[config.mk]
export PLATFORM = asap7
export DESIGN_NAME = stage_memory
export DESIGN_NICKNAME = d
export VERILOG_FILES = /design/src/rtl/stage_memory.sv
export SDC_FILE = /design/constraint.sdc
export NUM_CORES = 1
export LEC_CHECK = 0
export ABC_AREA = 1
export BUFFER_PORTS_ARGS = -buffer_cell BUFx4_ASAP7_75t_R
export CAP_MARGIN = 10
export CORE_MARGIN = 1
export CORE_UTILIZATION = 50
export CORNER = BC
export DETAILED_ROUTE_END_ITERATION = 12
export GPL_ROUTABILITY_DRIVEN = 0
export PLACE_DENSITY_LB_ADDON = 0.15
export SLEW_MARGIN = 15
export SYNTH_ARGS = -nofsm -noshare
export SYNTH_HDL_FRONTEND = slang
export SYNTH_SLANG_ARGS = --single-unit
[constraint.sdc]
# times in ps, capacitances in fF
create_clock -name clk -period 446 [get_ports clk]
set_input_delay 44.6 -clock clk [delete_from_list [all_inputs] [get_ports clk]]
set_output_delay 44.6 -clock clk [all_outputs]
set_load 1 [all_outputs]
[src/rtl/stage_memory.sv]
// Memory stage: passes ALU results to writeback and runs a req/ack
// bus transaction for loads and stores, stalling execute meanwhile.
module stage_memory #(
  parameter int TIMEOUT = 255,
  parameter int CNT_W   = 8
) (
  input  logic        clk,
  input  logic        rst_n,
  input  logic        stall_in,
  output logic        stall,
  input  logic [3:0]  in_addr,
  input  logic [31:0] in_val,
  input  logic        is_mem,
  input  logic [31:0] mem_addr,
  input  logic [31:0] mem_val,
  input  logic        mem_write,
  output logic        bus_req,
  output logic        bus_we,
  output logic [31:0] bus_addr,
  output logic [31:0] bus_wdata,
  input  logic        bus_ack,
  input  logic [31:0] bus_rdata,
  output logic        bus_fault,
  output logic        fwd_valid,
  output logic [3:0]  fwd_addr,
  output logic [31:0] fwd_val,
  output logic [3:0]  wb_addr,
  output logic [31:0] wb_val
);

  typedef enum logic [1:0] {
    IDLE,
    BUSY,
    DONE
  } state_e;

  localparam logic [CNT_W-1:0] TO_LAST =
    CNT_W'(TIMEOUT > 0 ? TIMEOUT - 1 : 0);
  localparam bit TO_EN = (TIMEOUT != 0);

  state_e            state_q, state_d;
  logic              bus_req_q, bus_req_d;
  logic              bus_we_q, bus_we_d;
  logic [31:0]       bus_addr_q, bus_addr_d;
  logic [31:0]       bus_wdata_q, bus_wdata_d;
  logic              bus_fault_q, bus_fault_d;
  logic [CNT_W-1:0]  cnt_q, cnt_d;
  logic [3:0]        dest_q, dest_d;
  logic [31:0]       data_q, data_d;
  logic [3:0]        wb_addr_q, wb_addr_d;
  logic [31:0]       wb_val_q, wb_val_d;

  always_comb begin
    state_d     = state_q;
    bus_req_d   = bus_req_q;
    bus_we_d    = bus_we_q;
    bus_addr_d  = bus_addr_q;
    bus_wdata_d = bus_wdata_q;
    bus_fault_d = 1'b0;
    cnt_d       = cnt_q;
    dest_d      = dest_q;
    data_d      = data_q;
    wb_addr_d   = wb_addr_q;
    wb_val_d    = wb_val_q;
    stall       = 1'b0;
    fwd_valid   = 1'b0;
    fwd_addr    = in_addr;
    fwd_val     = in_val;

    unique case (state_q)
      IDLE: begin
        stall = stall_in | is_mem;
        if (!is_mem) begin
          fwd_valid = 1'b1;
          if (!stall_in) begin
            wb_addr_d = in_addr;
            wb_val_d  = in_val;
          end
        end else if (!stall_in) begin
          dest_d      = mem_write ? 4'd0 : in_addr;
          bus_req_d   = 1'b1;
          bus_we_d    = mem_write;
          bus_addr_d  = mem_addr;
          bus_wdata_d = mem_val;
          cnt_d       = '0;
          wb_addr_d   = 4'd0;
          state_d     = BUSY;
        end
      end
      BUSY: begin
        stall = 1'b1;
        if (!stall_in) wb_addr_d = 4'd0;
        // An ack on the last allowed cycle beats the timeout.
        if (bus_ack) begin
          data_d    = bus_rdata;
          bus_req_d = 1'b0;
          state_d   = DONE;
        end else if (TO_EN && cnt_q == TO_LAST) begin
          data_d      = '0;
          bus_req_d   = 1'b0;
          bus_fault_d = 1'b1;
          state_d     = DONE;
        end else begin
          cnt_d = cnt_q + 1'b1;
        end
      end
      DONE: begin
        // Inputs here belong to the finished op; never reissue.
        stall     = stall_in;
        fwd_valid = ~bus_we_q;
        fwd_addr  = dest_q;
        fwd_val   = data_q;
        if (!stall_in) begin
          wb_addr_d = dest_q;
          wb_val_d  = data_q;
          state_d   = IDLE;
        end
      end
      default: state_d = IDLE;
    endcase
  end

  always_ff @(posedge clk or negedge rst_n) begin
    if (!rst_n) begin
      state_q     <= IDLE;
      bus_req_q   <= 1'b0;
      bus_we_q    <= 1'b0;
      bus_addr_q  <= '0;
      bus_wdata_q <= '0;
      bus_fault_q <= 1'b0;
      cnt_q       <= '0;
      dest_q      <= '0;
      data_q      <= '0;
      wb_addr_q   <= '0;
      wb_val_q    <= '0;
    end else begin
      state_q     <= state_d;
      bus_req_q   <= bus_req_d;
      bus_we_q    <= bus_we_d;
      bus_addr_q  <= bus_addr_d;
      bus_wdata_q <= bus_wdata_d;
      bus_fault_q <= bus_fault_d;
      cnt_q       <= cnt_d;
      dest_q      <= dest_d;
      data_q      <= data_d;
      wb_addr_q   <= wb_addr_d;
      wb_val_q    <= wb_val_d;
    end
  end

  assign bus_req   = bus_req_q;
  assign bus_we    = bus_we_q;
  assign bus_addr  = bus_addr_q;
  assign bus_wdata = bus_wdata_q;
  assign bus_fault = bus_fault_q;
  assign wb_addr   = wb_addr_q;
  assign wb_val    = wb_val_q;

endmodule

Yosys cells after proc, flatten, opt, wreduce, memory -nomap -nowiden
Cells that the tools add are included.
{ "totals": {"input_bits": 138, "elab_cells": 74, "ff_bits": 149, "output_inout_bits": 141} }
{ "classes": {"mux": 36, "bitwise": 3, "addsub": 1, "n_eq_ne": 11, "reduce_logical": 12} }
{ "ops": {"columns": ["operator", "count"], "rows": [
  ["32-bit 2-to-1 mux", 6],
  ["32-bit case mux with 2 select lines", 1],
  ["8-bit 2-to-1 mux", 4],
  ["4-bit 2-to-1 mux", 6],
  ["8-bit case mux with 2 select lines", 1],
  ["2-bit inequality test (second input constant)", 6],
  ["4-bit case mux with 3 select lines", 1],
  ["4-bit AND reduction", 3],
  ["2-bit 2-to-1 mux", 5],
  ["8-bit by 1-bit adder with 8-bit output (second input constant)", 1],
  ["8-bit equality test (second input constant)", 1],
  ["1-bit 2-to-1 mux", 8],
  ["3-bit inequality test (second input constant)", 2],
  ["2-bit case mux with 3 select lines", 1],
  ["3-bit AND reduction", 2],
  ["2-bit nonzero test", 3],
  ["5-bit AND reduction", 1],
  ["1-bit case mux with 2 select lines", 2],
  ["1-bit case mux with 3 select lines", 1],
  ["3-bit nonzero test", 1],
  ["2-bit by 1-bit equality test with 1-bit output (second input constant)", 1],
  ["2-bit equality test (second input constant)", 1],
  ["2-bit zero test", 1],
  ["1-bit NOT", 2],
  ["2 further kinds", 2]
]} }

Longest topological paths before layout
Gate-level depths: netlist (run 1).
{ "logic_depth": {"word_depth": 4, "depth_mapped": 9, "depth_no_buf": 7} }

Least setup slack after synthesis (run 1)
No wires, ideal clock.
{ "synth_path": {"path_kind": "reg2out", "start": "register state_q[1]", "end": "output fwd_addr[2]", "setup_slack_ps": 245.7, "t_required_ps": 401.4, "arrival_time_ps": 155.7, "n_path_buf": 1, "stages_incl_launch_ff": 6, "path_cell_list": "DFFASRHQNx1 -> INVx6 -> NAND2x2 -> BUFx3 -> NOR2x1 -> AO21x2"} }
{ "synth_between": {"elab_chain_len": 2} }
{ "synth_rtl": {"columns": ["item", "line_no", "rtl"], "rows": [
  ["start, declared", "41", "state_e state_q, state_d;"],
  ["start signal, assigned", "137", "state_q <= state_d;"],
  ["2-bit equality test", "70", "unique case (state_q)"],
  ["4-bit 2-to-1 mux", "70", null],
  ["end, declared", "25", "output logic [3:0] fwd_addr,"]
]} }
Every way passes these cells.

Worst setup path in the final report (run 1)
{ "layout_path": {"start": "register state_q[0]", "end": "output fwd_val[10]"} }
{ "layout_between": {"elab_chain_len": 2} }
{ "layout_rtl": {"columns": ["item", "line_no", "rtl"], "rows": [
  ["2-bit equality test", "70", null],
  ["32-bit 2-to-1 mux", "70", null],
  ["end, declared", "26", "output logic [31:0] fwd_val,"]
]} }
Every way passes these cells.

==> flow_summary.rst, run 1 <==
.. list-table::
   :header-rows: 1

   * - Metric
     - Value
   * - GR Layer Usage M4
     - roughly 3.6%
   * - Detailed router's first-iteration violation count
     - between 150 and 200
   * - RSZ-0062 raised after global routing
     - false
   * - Data arrival time of the worst path
     - 319 ps
   * - Most frequent cells in the layout
     - BUFx4, DFFASRHQNx1, TIEHIx1
   * - Most frequent standard cell in the layout excluding fill and tap cells
     - BUFx4
   * - Worst IR drop on VDD
     - between 4 and 5 mV
   * - Iteration count of the initial detailed-routing pass
     - 4
   * - Combined buffer and inverter count along the critical path
     - 2
   * - NetSw
     - 0.000915 W
   * - Via count of the first global-routing pass
     - 7552
   * - Internal power summed over all cells
     - approximately 0.0018 W
   * - Cell breakdown of the critical path
     - NAND2x2 -> BUFx6f -> NOR2x1 -> AO21x1 -> BUFx4
   * - IO Pins
     - ~280
   * - Total die area
     - roughly 270 sq um
   * - Total count of hold-check failures in the final report
     - 0
   * - Gates resized, CTS repair
     - 0
   * - Hold/Removal Path Class
     - in2async
   * - Fraction of layout cells with a size suffix above 1
     - a little over a third
   * - Total power divided by cell area
     - approximately 17000 nW/um^2
   * - Final wirelength
     - between 2000 and 2500 um
   * - Remaining Overflow, GRT
     - 0
   * - Minimum clock period after layout
     - about 360 ps
   * - Sequential element share of the synthesized area
     - a little over half
   * - Logic gate share of total power
     - between 40% and 50%
   * - M3 GRT Util
     - 21.2%
   * - Setup Skew
     - 4.88 ps
   * - CTS sink cnt
     - ~150
   * - Storage cell area
     - 56.5 sq um
   * - Relative contribution of the clock network to total power
     - 18.8%
   * - Port Buffer Count
     - around 280
   * - Antenna-violating nets left
     - 0
   * - Sw frac
     - 34.1%
   * - Maximum achievable frequency
     - about 2800 MHz
   * - Instance count of the mapped netlist
     - 737
   * - Synthesized flop and latch total
     - roughly 150
   * - Max Fanout on Critical Path
     - 54
   * - First-pass GRT wire length
     - around 3800 um
   * - Top Family by Delay on Critical Path
     - simple AND/OR/NAND/NOR gates
   * - Reported leakage power
     - 72.6 nW
   * - Count of buffers added by post-CTS timing repair for setup
     - 0
   * - Total of fill cells in the finished design
     - ~1100
   * - CTS H-tree depth
     - 4
   * - Sort of element at the start of the critical path
     - register
   * - Aggregate negative setup slack
     - 0 ps
   * - Residual DRC count
     - 0
   * - Peak-usage layer in the global routing report
     - M2
   * - Worst-margin pin slew
     - 286 ps
   * - Growth of design area from synthesis to finish
     - 45.4%
   * - Period utilization
     - 81.5%
   * - Die extent in x
     - approximately 17 um
   * - Buffer cell driving the clock tree root
     - BUFx4
   * - Total count of max-transition violations in the final report
     - 0
   * - Count of different cell masters after synthesis
     - 30
   * - Routed wire per std cell
     - ~1.8 um
   * - Height of the die
     - 16.5 um
   * - Max capacitance violation total
     - 0
   * - Multi-input gate area in the final layout
     - roughly 40 sq um
   * - Synth warnings
     - 1
   * - Largest net degree at the start of global routing
     - between 100 and 150
   * - Worst Setup End Kind
     - output pin
   * - Effective utilization at floorplan
     - approximately half
   * - Mean number of vias per cell
     - roughly 6
   * - CORE AREA
     - 207 sq um
   * - Seq pwr share
     - a little over a third
   * - Cell Rows
     - 53
   * - TritonCTS clock tree
     - done
   * - Cts bufs inserted
     - 17
   * - Power Total
     - 0.00269 W
   * - Mean cell area of the mapped netlist
     - 0.144 sq um
   * - Clock insertion delay at the later pin of the skew report
     - between 60 and 70 ps
   * - Netlist Area Pre-Place
     - approximately 110 sq um
   * - Total setup violations reported at the end of the flow
     - 0
   * - Post-DP HPWL
     - around 1800 um
   * - GR Util All Layers
     - roughly 11%
   * - Layout net count
     - 1386
   * - CP max stage delay
     - between 70 and 80 ps
   * - Clock-pin slew on the worst setup and hold paths
     - 13 ps
   * - Run status
     - finished clean
   * - Number of hold buffers added after CTS
     - 80
   * - Total number of vias
     - approximately 8100
   * - Worst slew margin relative to its limit
     - a little over a tenth
   * - Maximum buffer depth of the clock tree
     - 2
   * - Antenna diode count
     - 0
   * - M2 track demand over resource
     - 23.7%
   * - Crit Path Category
     - reg2out
   * - Cell with the biggest individual delay on the critical path
     - DFFASRHQNx1
   * - Required @ worst endpoint
     - 401 ps
==> final cells by class <==
cell class / count / area share, %
clock buffers: 22 / 2.83
tie cells: 149 / 4.24
clock inverters: 10 / 0.929
flip-flops and latches: 149 / 36.7
well taps: 106 / 2.01
inverters: 126 / 3.69
repair buffers: 383 / 23.6
multi-input cells: 422 / 26.0
==> sequential cells by signal, summed over array words and instances (netlist names) <==
register,flops
cnt_q,8
bus_we,1
wb_addr,4
bus_addr,32
data_q,32
state_q,2
dest_q,4
bus_wdata,32
wb_val,32
bus_fault,1
bus_req,1
==> per-layer routing <==
metal	wire length, um	up-vias
M7	0	-
M6	0	0
M5	171	2
M4	246	211
M3	1200	552
M2	800	4184
M1	-	3147
==> power by group through the flow <==
stage	sequential (W)	combinational, W	clock (W)
2_1_floorplan	0.000951	0.000732	0
3_3_place_gp	0.000978	0.00118	0
3_5_place_dp	0.000980	0.00119	0
4_1_cts	0.000971	0.00121	0.000509
5_1_grt	0.000985	0.00126	0.000524
6_report	0.000972	0.00121	0.000504
==> final timing paths <==
path	start	to	slack, ps	cells after the start
worst max-delay path	state_q[0]	fwd_val[10]	83	5
worst min-delay path	rst_n	data_q[26]	2	2
worst max register to register	state_q[0]	wb_val[11]	154	5
worst min register to register	wb_addr[1]	wb_addr[1]	40	1
max in group asynchronous	rst_n	bus_addr[14]	316	3
min in group clk	bus_rdata[8]	data_q[8]	3	3
==> synthesized netlist by cell type <==
| cell type | count | area (sq um) |
|---|---|---|
| INVx4 | 1 | 0.0875 |
| INVx6 | 1 | 0.117 |
| NAND3x1 | 4 | 0.642 |
| AOI21x1 | 6 | 0.700 |
| NAND2x1 | 53 | 4.64 |
| AO21x2 | 9 | 0.919 |
| OAI21x1 | 47 | 5.48 |
| INVx2 | 1 | 0.0583 |
| AO21x1 | 132 | 11.5 |
| NOR2x1 | 146 | 12.8 |
| INVx3 | 1 | 0.0729 |
| AO22x1 | 4 | 0.525 |
| AND2x2 | 3 | 0.262 |
| XOR2x2 | 1 | 0.160 |
| DFFASRHQNx1 | 149 | 56.5 |
| OAI22x1 | 2 | 0.292 |
| INVx1 | 122 | 5.34 |
| BUFx6f | 7 | 1.02 |
| BUFx4f | 1 | 0.117 |
| NAND2x2 | 4 | 0.583 |
| BUFx8 | 1 | 0.175 |
| NOR2x2 | 3 | 0.437 |
| OA21x2 | 2 | 0.204 |
| AND3x1 | 2 | 0.175 |
| BUFx2 | 16 | 1.17 |
| AND4x2 | 1 | 0.117 |
| BUFx3 | 14 | 1.22 |
| NOR3x1 | 2 | 0.321 |
| TIEHIx1 | 1 | 0.0437 |
| XNOR2x2 | 1 | 0.160 |
==> cell families (layout without fill, tap and decap cells) <==
kind of cell | Yosys count | count (layout) | share of synthesized area [%]
AND/OR/NAND/NOR | 218 | 218 | 18.8
buffers and inverters | 165 | 541 | 8.86
XOR/XNOR | 2 | 2 | 0.303
flip-flops | 149 | 149 | 53.4
other | 1 | 149 | 0.0413
AO/OA/AOI/OAI | 202 | 202 | 18.6
==> through the flow <==
step           hold WS [ps]  utilization (%)  cell area (sq um)  std cells  setup WS (ps)
6_report               1.56             74.3                154       1367           82.7
5_1_grt              0.0766             74.3                154       1367           82.2
4_1_cts              0.0105             73.6                152       1347           99.7
3_5_place_dp           39.4             68.0                141       1235            167
3_3_place_gp           39.2             68.0                141       1235            170
2_1_floorplan          27.7                -                112        885            246
Power figures use the tool's default switching activity.
==> run 2, diff against run 1 <==
--- a/config.mk
+++ b/config.mk
@@ -5,11 +5,11 @@
 export SDC_FILE = /design/constraint.sdc
 export NUM_CORES = 1
 export LEC_CHECK = 0
-export ABC_AREA = 1
+export ABC_AREA = 0
 export BUFFER_PORTS_ARGS = -buffer_cell BUFx4_ASAP7_75t_R
 export CAP_MARGIN = 10
 export CORE_MARGIN = 1
-export CORE_UTILIZATION = 50
+export CORE_UTILIZATION = 47
 export CORNER = BC
 export DETAILED_ROUTE_END_ITERATION = 12
 export GPL_ROUTABILITY_DRIVEN = 0
==> constraint.sdc (replaced) <==
# times in ps, capacitances in fF
create_clock -name clk -period 290 [get_ports clk]
set_input_delay 29 -clock clk [delete_from_list [all_inputs] [get_ports clk]]
set_output_delay 29 -clock clk [all_outputs]
set_load 1 [all_outputs]
==> run 2 against run 1 <==
  * Final area is 0.47% higher
  * Synthesized area fell by 4.1%
  * Die area rose by 1.7%
  * Clock power grew 51%
  * Non-clock buffer count grew 66
  * Largest power group unchanged
==> flow_summary.rst, run 2 <==
.. list-table::
   :header-rows: 1

   * - Metric
     - Value
   * - RSZ-0062 raised after global routing
     - false
   * - Total number of vias
     - 8722 (+7.7%)
   * - Total setup violations reported at the end of the flow
     - 0 (unchanged)
   * - Instance count of the mapped netlist
     - 711 (-3.5%)
   * - R2r setup slk
     - 54 ps (-100 ps)
   * - Cts bufs inserted
     - 17 (unchanged)
   * - Dominant cell type by area after synthesis
     - DFFASRHQNx1
   * - Total count of hold-check failures in the final report
     - 0 (unchanged)
   * - Die extent in x
     - 16.7 um (+0.86%)
   * - Max capacitance violation total
     - 0 (unchanged)
   * - Main synth FF type
     - DFFASRHQNx1
   * - Setup Skew
     - 5.57 ps (+0.690 ps)
   * - CORE AREA
     - 213 sq um (+3.0%)
   * - Height of the die
     - 16.7 um (+0.86%)
   * - TritonCTS clock tree
     - done
   * - Synth warnings
     - 1 (unchanged)
   * - Clock-pin slew on the worst setup and hold paths
     - 13 ps (about the same)
   * - Crit Path Category
     - reg2out
   * - Worst Setup End Kind
     - output pin
   * - Placed instance area
     - 137 sq um (-2.7%)
   * - Mean number of vias per cell
     - 6.23 (+5.2%)
   * - Async SR Flop Fraction
     - 100% (unchanged)
   * - Post-DP HPWL
     - 1750 um (-1.8%)
   * - IO Pins
     - 279 (unchanged)
   * - First-pass GRT wire length
     - 4070 um (+6.3%)
   * - Run status
     - finished clean
   * - Reported leakage power
     - 77.0 nW (+6.1%)
   * - FF-to-FF path depth
     - 5 (unchanged)
   * - Sequential element share of the synthesized area
     - 55.7% (+2.3 points)
   * - Post-layout instance area
     - 155 sq um (+0.47%)
   * - Period utilization
     - 96.3%
   * - Clock insertion delay at the later pin of the skew report
     - 63 ps (about the same)
   * - CTS sink cnt
     - 149 (unchanged)
   * - Origin of the critical flop-to-flop path
     - state_q[0]
   * - Count of different cell masters after synthesis
     - 27 (-10%)
   * - Power Total
     - 0.00335 W (+25%)
   * - Buffer cell driving the clock tree root
     - BUFx4
   * - Port Buffer Count
     - 278 (unchanged)
   * - Largest net degree at the start of global routing
     - 71 (-45%)
   * - Effective utilization at floorplan
     - 47.5% (-3.6 points)
   * - Netlist Area Pre-Place
     - 101 sq um (-4.1%)
   * - Routed wire per std cell
     - 1.82 um (+2.9%)
   * - Remaining Overflow, GRT
     - 0 (unchanged)
   * - Top post-synthesis cells by area
     - DFFASRHQNx1, AO21x1, INVx1
   * - Antenna-violating nets left
     - 0 (unchanged)
   * - Iteration count of the initial detailed-routing pass
     - 4 (unchanged)
   * - Worst flop-to-flop path endpoint
     - bus_addr[13]
   * - GR Util All Layers
     - 11.2% (+0.35 points)
   * - Layout net count
     - 1417 (+2.2%)
   * - Worst-margin pin slew
     - 159 ps (-126 ps)
   * - Fraction of post-synthesis cell area in the top cell type by area
     - 55.7% (+2.3 points)
   * - Antenna diode count
     - 0 (unchanged)
   * - Total of fill cells in the finished design
     - 1040 (-4.8%)
   * - Detailed router's first-iteration violation count
     - 292 (+77%)
   * - Fraction of layout cells with a size suffix above 1
     - 46.0% (+11 points)
   * - Most frequent standard cell in the layout excluding fill and tap cells
     - BUFx4
   * - Aggregate negative setup slack
     - 0 ps (unchanged)
   * - Required @ worst endpoint
     - 261 ps (-140 ps)
   * - CTS H-tree depth
     - 4 (unchanged)
   * - Final wirelength
     - 2550 um (+5.4%)
   * - Commonest cells in the synthesized netlist
     - DFFASRHQNx1, INVx1, AO21x1
   * - Growth of design area from synthesis to finish
     - 52.4%
   * - Cell Rows
     - 54 (+1.9%)
   * - Most frequent cells in the layout
     - BUFx4, BUFx2, INVx1, DFFASRHQNx1, TIEHIx1
   * - Data arrival time of the worst path
     - 250 ps (-68 ps)
   * - Hold/Removal Path Class
     - in2async
   * - Maximum achievable frequency
     - 3580 MHz
   * - Maximum buffer depth of the clock tree
     - 2 (unchanged)
   * - Total die area
     - 279 sq um (+1.7%)
   * - Worst slew margin relative to its limit
     - 50.3% (+40 points)
   * - Minimum clock period after layout
     - about 280 ps
   * - Worst IR drop on VDD
     - 7.38 mV (+53%)
   * - Mean cell area of the mapped netlist
     - 0.143 sq um (-0.64%)
   * - Total count of max-transition violations in the final report
     - 0 (unchanged)
   * - Max Fanout on Critical Path
     - 46 (-15%)
   * - Sort of element at the start of the critical path
     - register
   * - Via count of the first global-routing pass
     - 8193 (+8.5%)
   * - Residual DRC count
     - 0 (unchanged)
   * - Total power divided by cell area
     - 21700 nW/um^2 (+24%)
   * - Synthesized flop and latch total
     - 149 (unchanged)
-- run 2: cell count changes after synthesis, sizes merged, moves of 23 or more --
cell   change
INV       +23
AO21      -32
NOR2     -146
AND3      +39
OA21      +34
OAI21     -41
AND2      +65
AO32      +37
-- run 2: repair_timing --
item	in CTS	in global routing
endpoints found under the hold margin	152	21
setup endpoints to repair	0	24
setup buffers	0	0
resized for setup	0	2
hold buffers	139	21
-- run 2: cell type report --
type,count,area [sq um],area share [%]
Tap cell,108,3.15,2.04
Clock inverter,11,1.68,1.08
Sequential cell,149,56.5,36.5
Inverter,149,6.52,4.22
Multi-Input combinational cell,364,34.7,22.4
Timing Repair Buffer,449,41.4,26.8
Tie cell,149,6.52,4.22
Clock buffer,21,4.18,2.71
-- run 2: how the worst max path moves through the flow --
stage / startpoint / to
detailed placement: cnt_q[3] / bus_req
CTS: state_q[1] / fwd_val[6]
floorplan: cnt_q[3] / bus_req
global placement: cnt_q[3] / bus_req
global route: state_q[1] / fwd_val[2]
finish: state_q[1] / fwd_val[0]
-- run 2: logic make-up (layout without fill, tap and decap cells) --
logic type	count (synthesis)	count (layout)	synth area share, %
and+or+nand+nor	165	165	14.5
xor gates and xnor gates	2	2	0.316
AOI/OAI and AO/OA	197	197	19.4
buffers and inverters	197	630	10.1
DFF	149	149	55.7
other	1	149	0.0431
-- run 2: worst max-delay path, stage by stage, from the launching register on --
cell and delay [ps]:
DFFASRHQNx1 39, BUFx3 22, INVx1 13, BUFx4 42
AND3x1 28, AO21x1 15, BUFx4 19
-- run 2: power breakdown --
part / switching [W] / total, W / internal, W
Combinational: 0.000554 / 0.00134 / 0.000786
Clock: 0.000334 / 0.000762 / 0.000428
Sequential: 0.000127 / 0.00125 / 0.00112
-- run 2: metal layers --
metal	global-route usage, %	wire length, um	vias to the layer above
M1	-	-	3282
M2	25.5	893	4587
M3	20.9	1180	684
M4	5.28	349	167
M5	3.80	124	2
M6	0	0	0
M7	0	0	-
-- run 2: metrics by stage --
step                std cells  utilization [%]  setup slack (ps)  hold WS [ps]
finish                   1400             72.5              10.7          2.03
floorplan                 859                -              92.1          12.1
global route             1400             72.5             0.163         0.110
detailed placement       1208             64.2              64.8          44.1
global placement         1208             64.2              68.4          43.9
CTS                      1379             71.7              4.25        0.0620
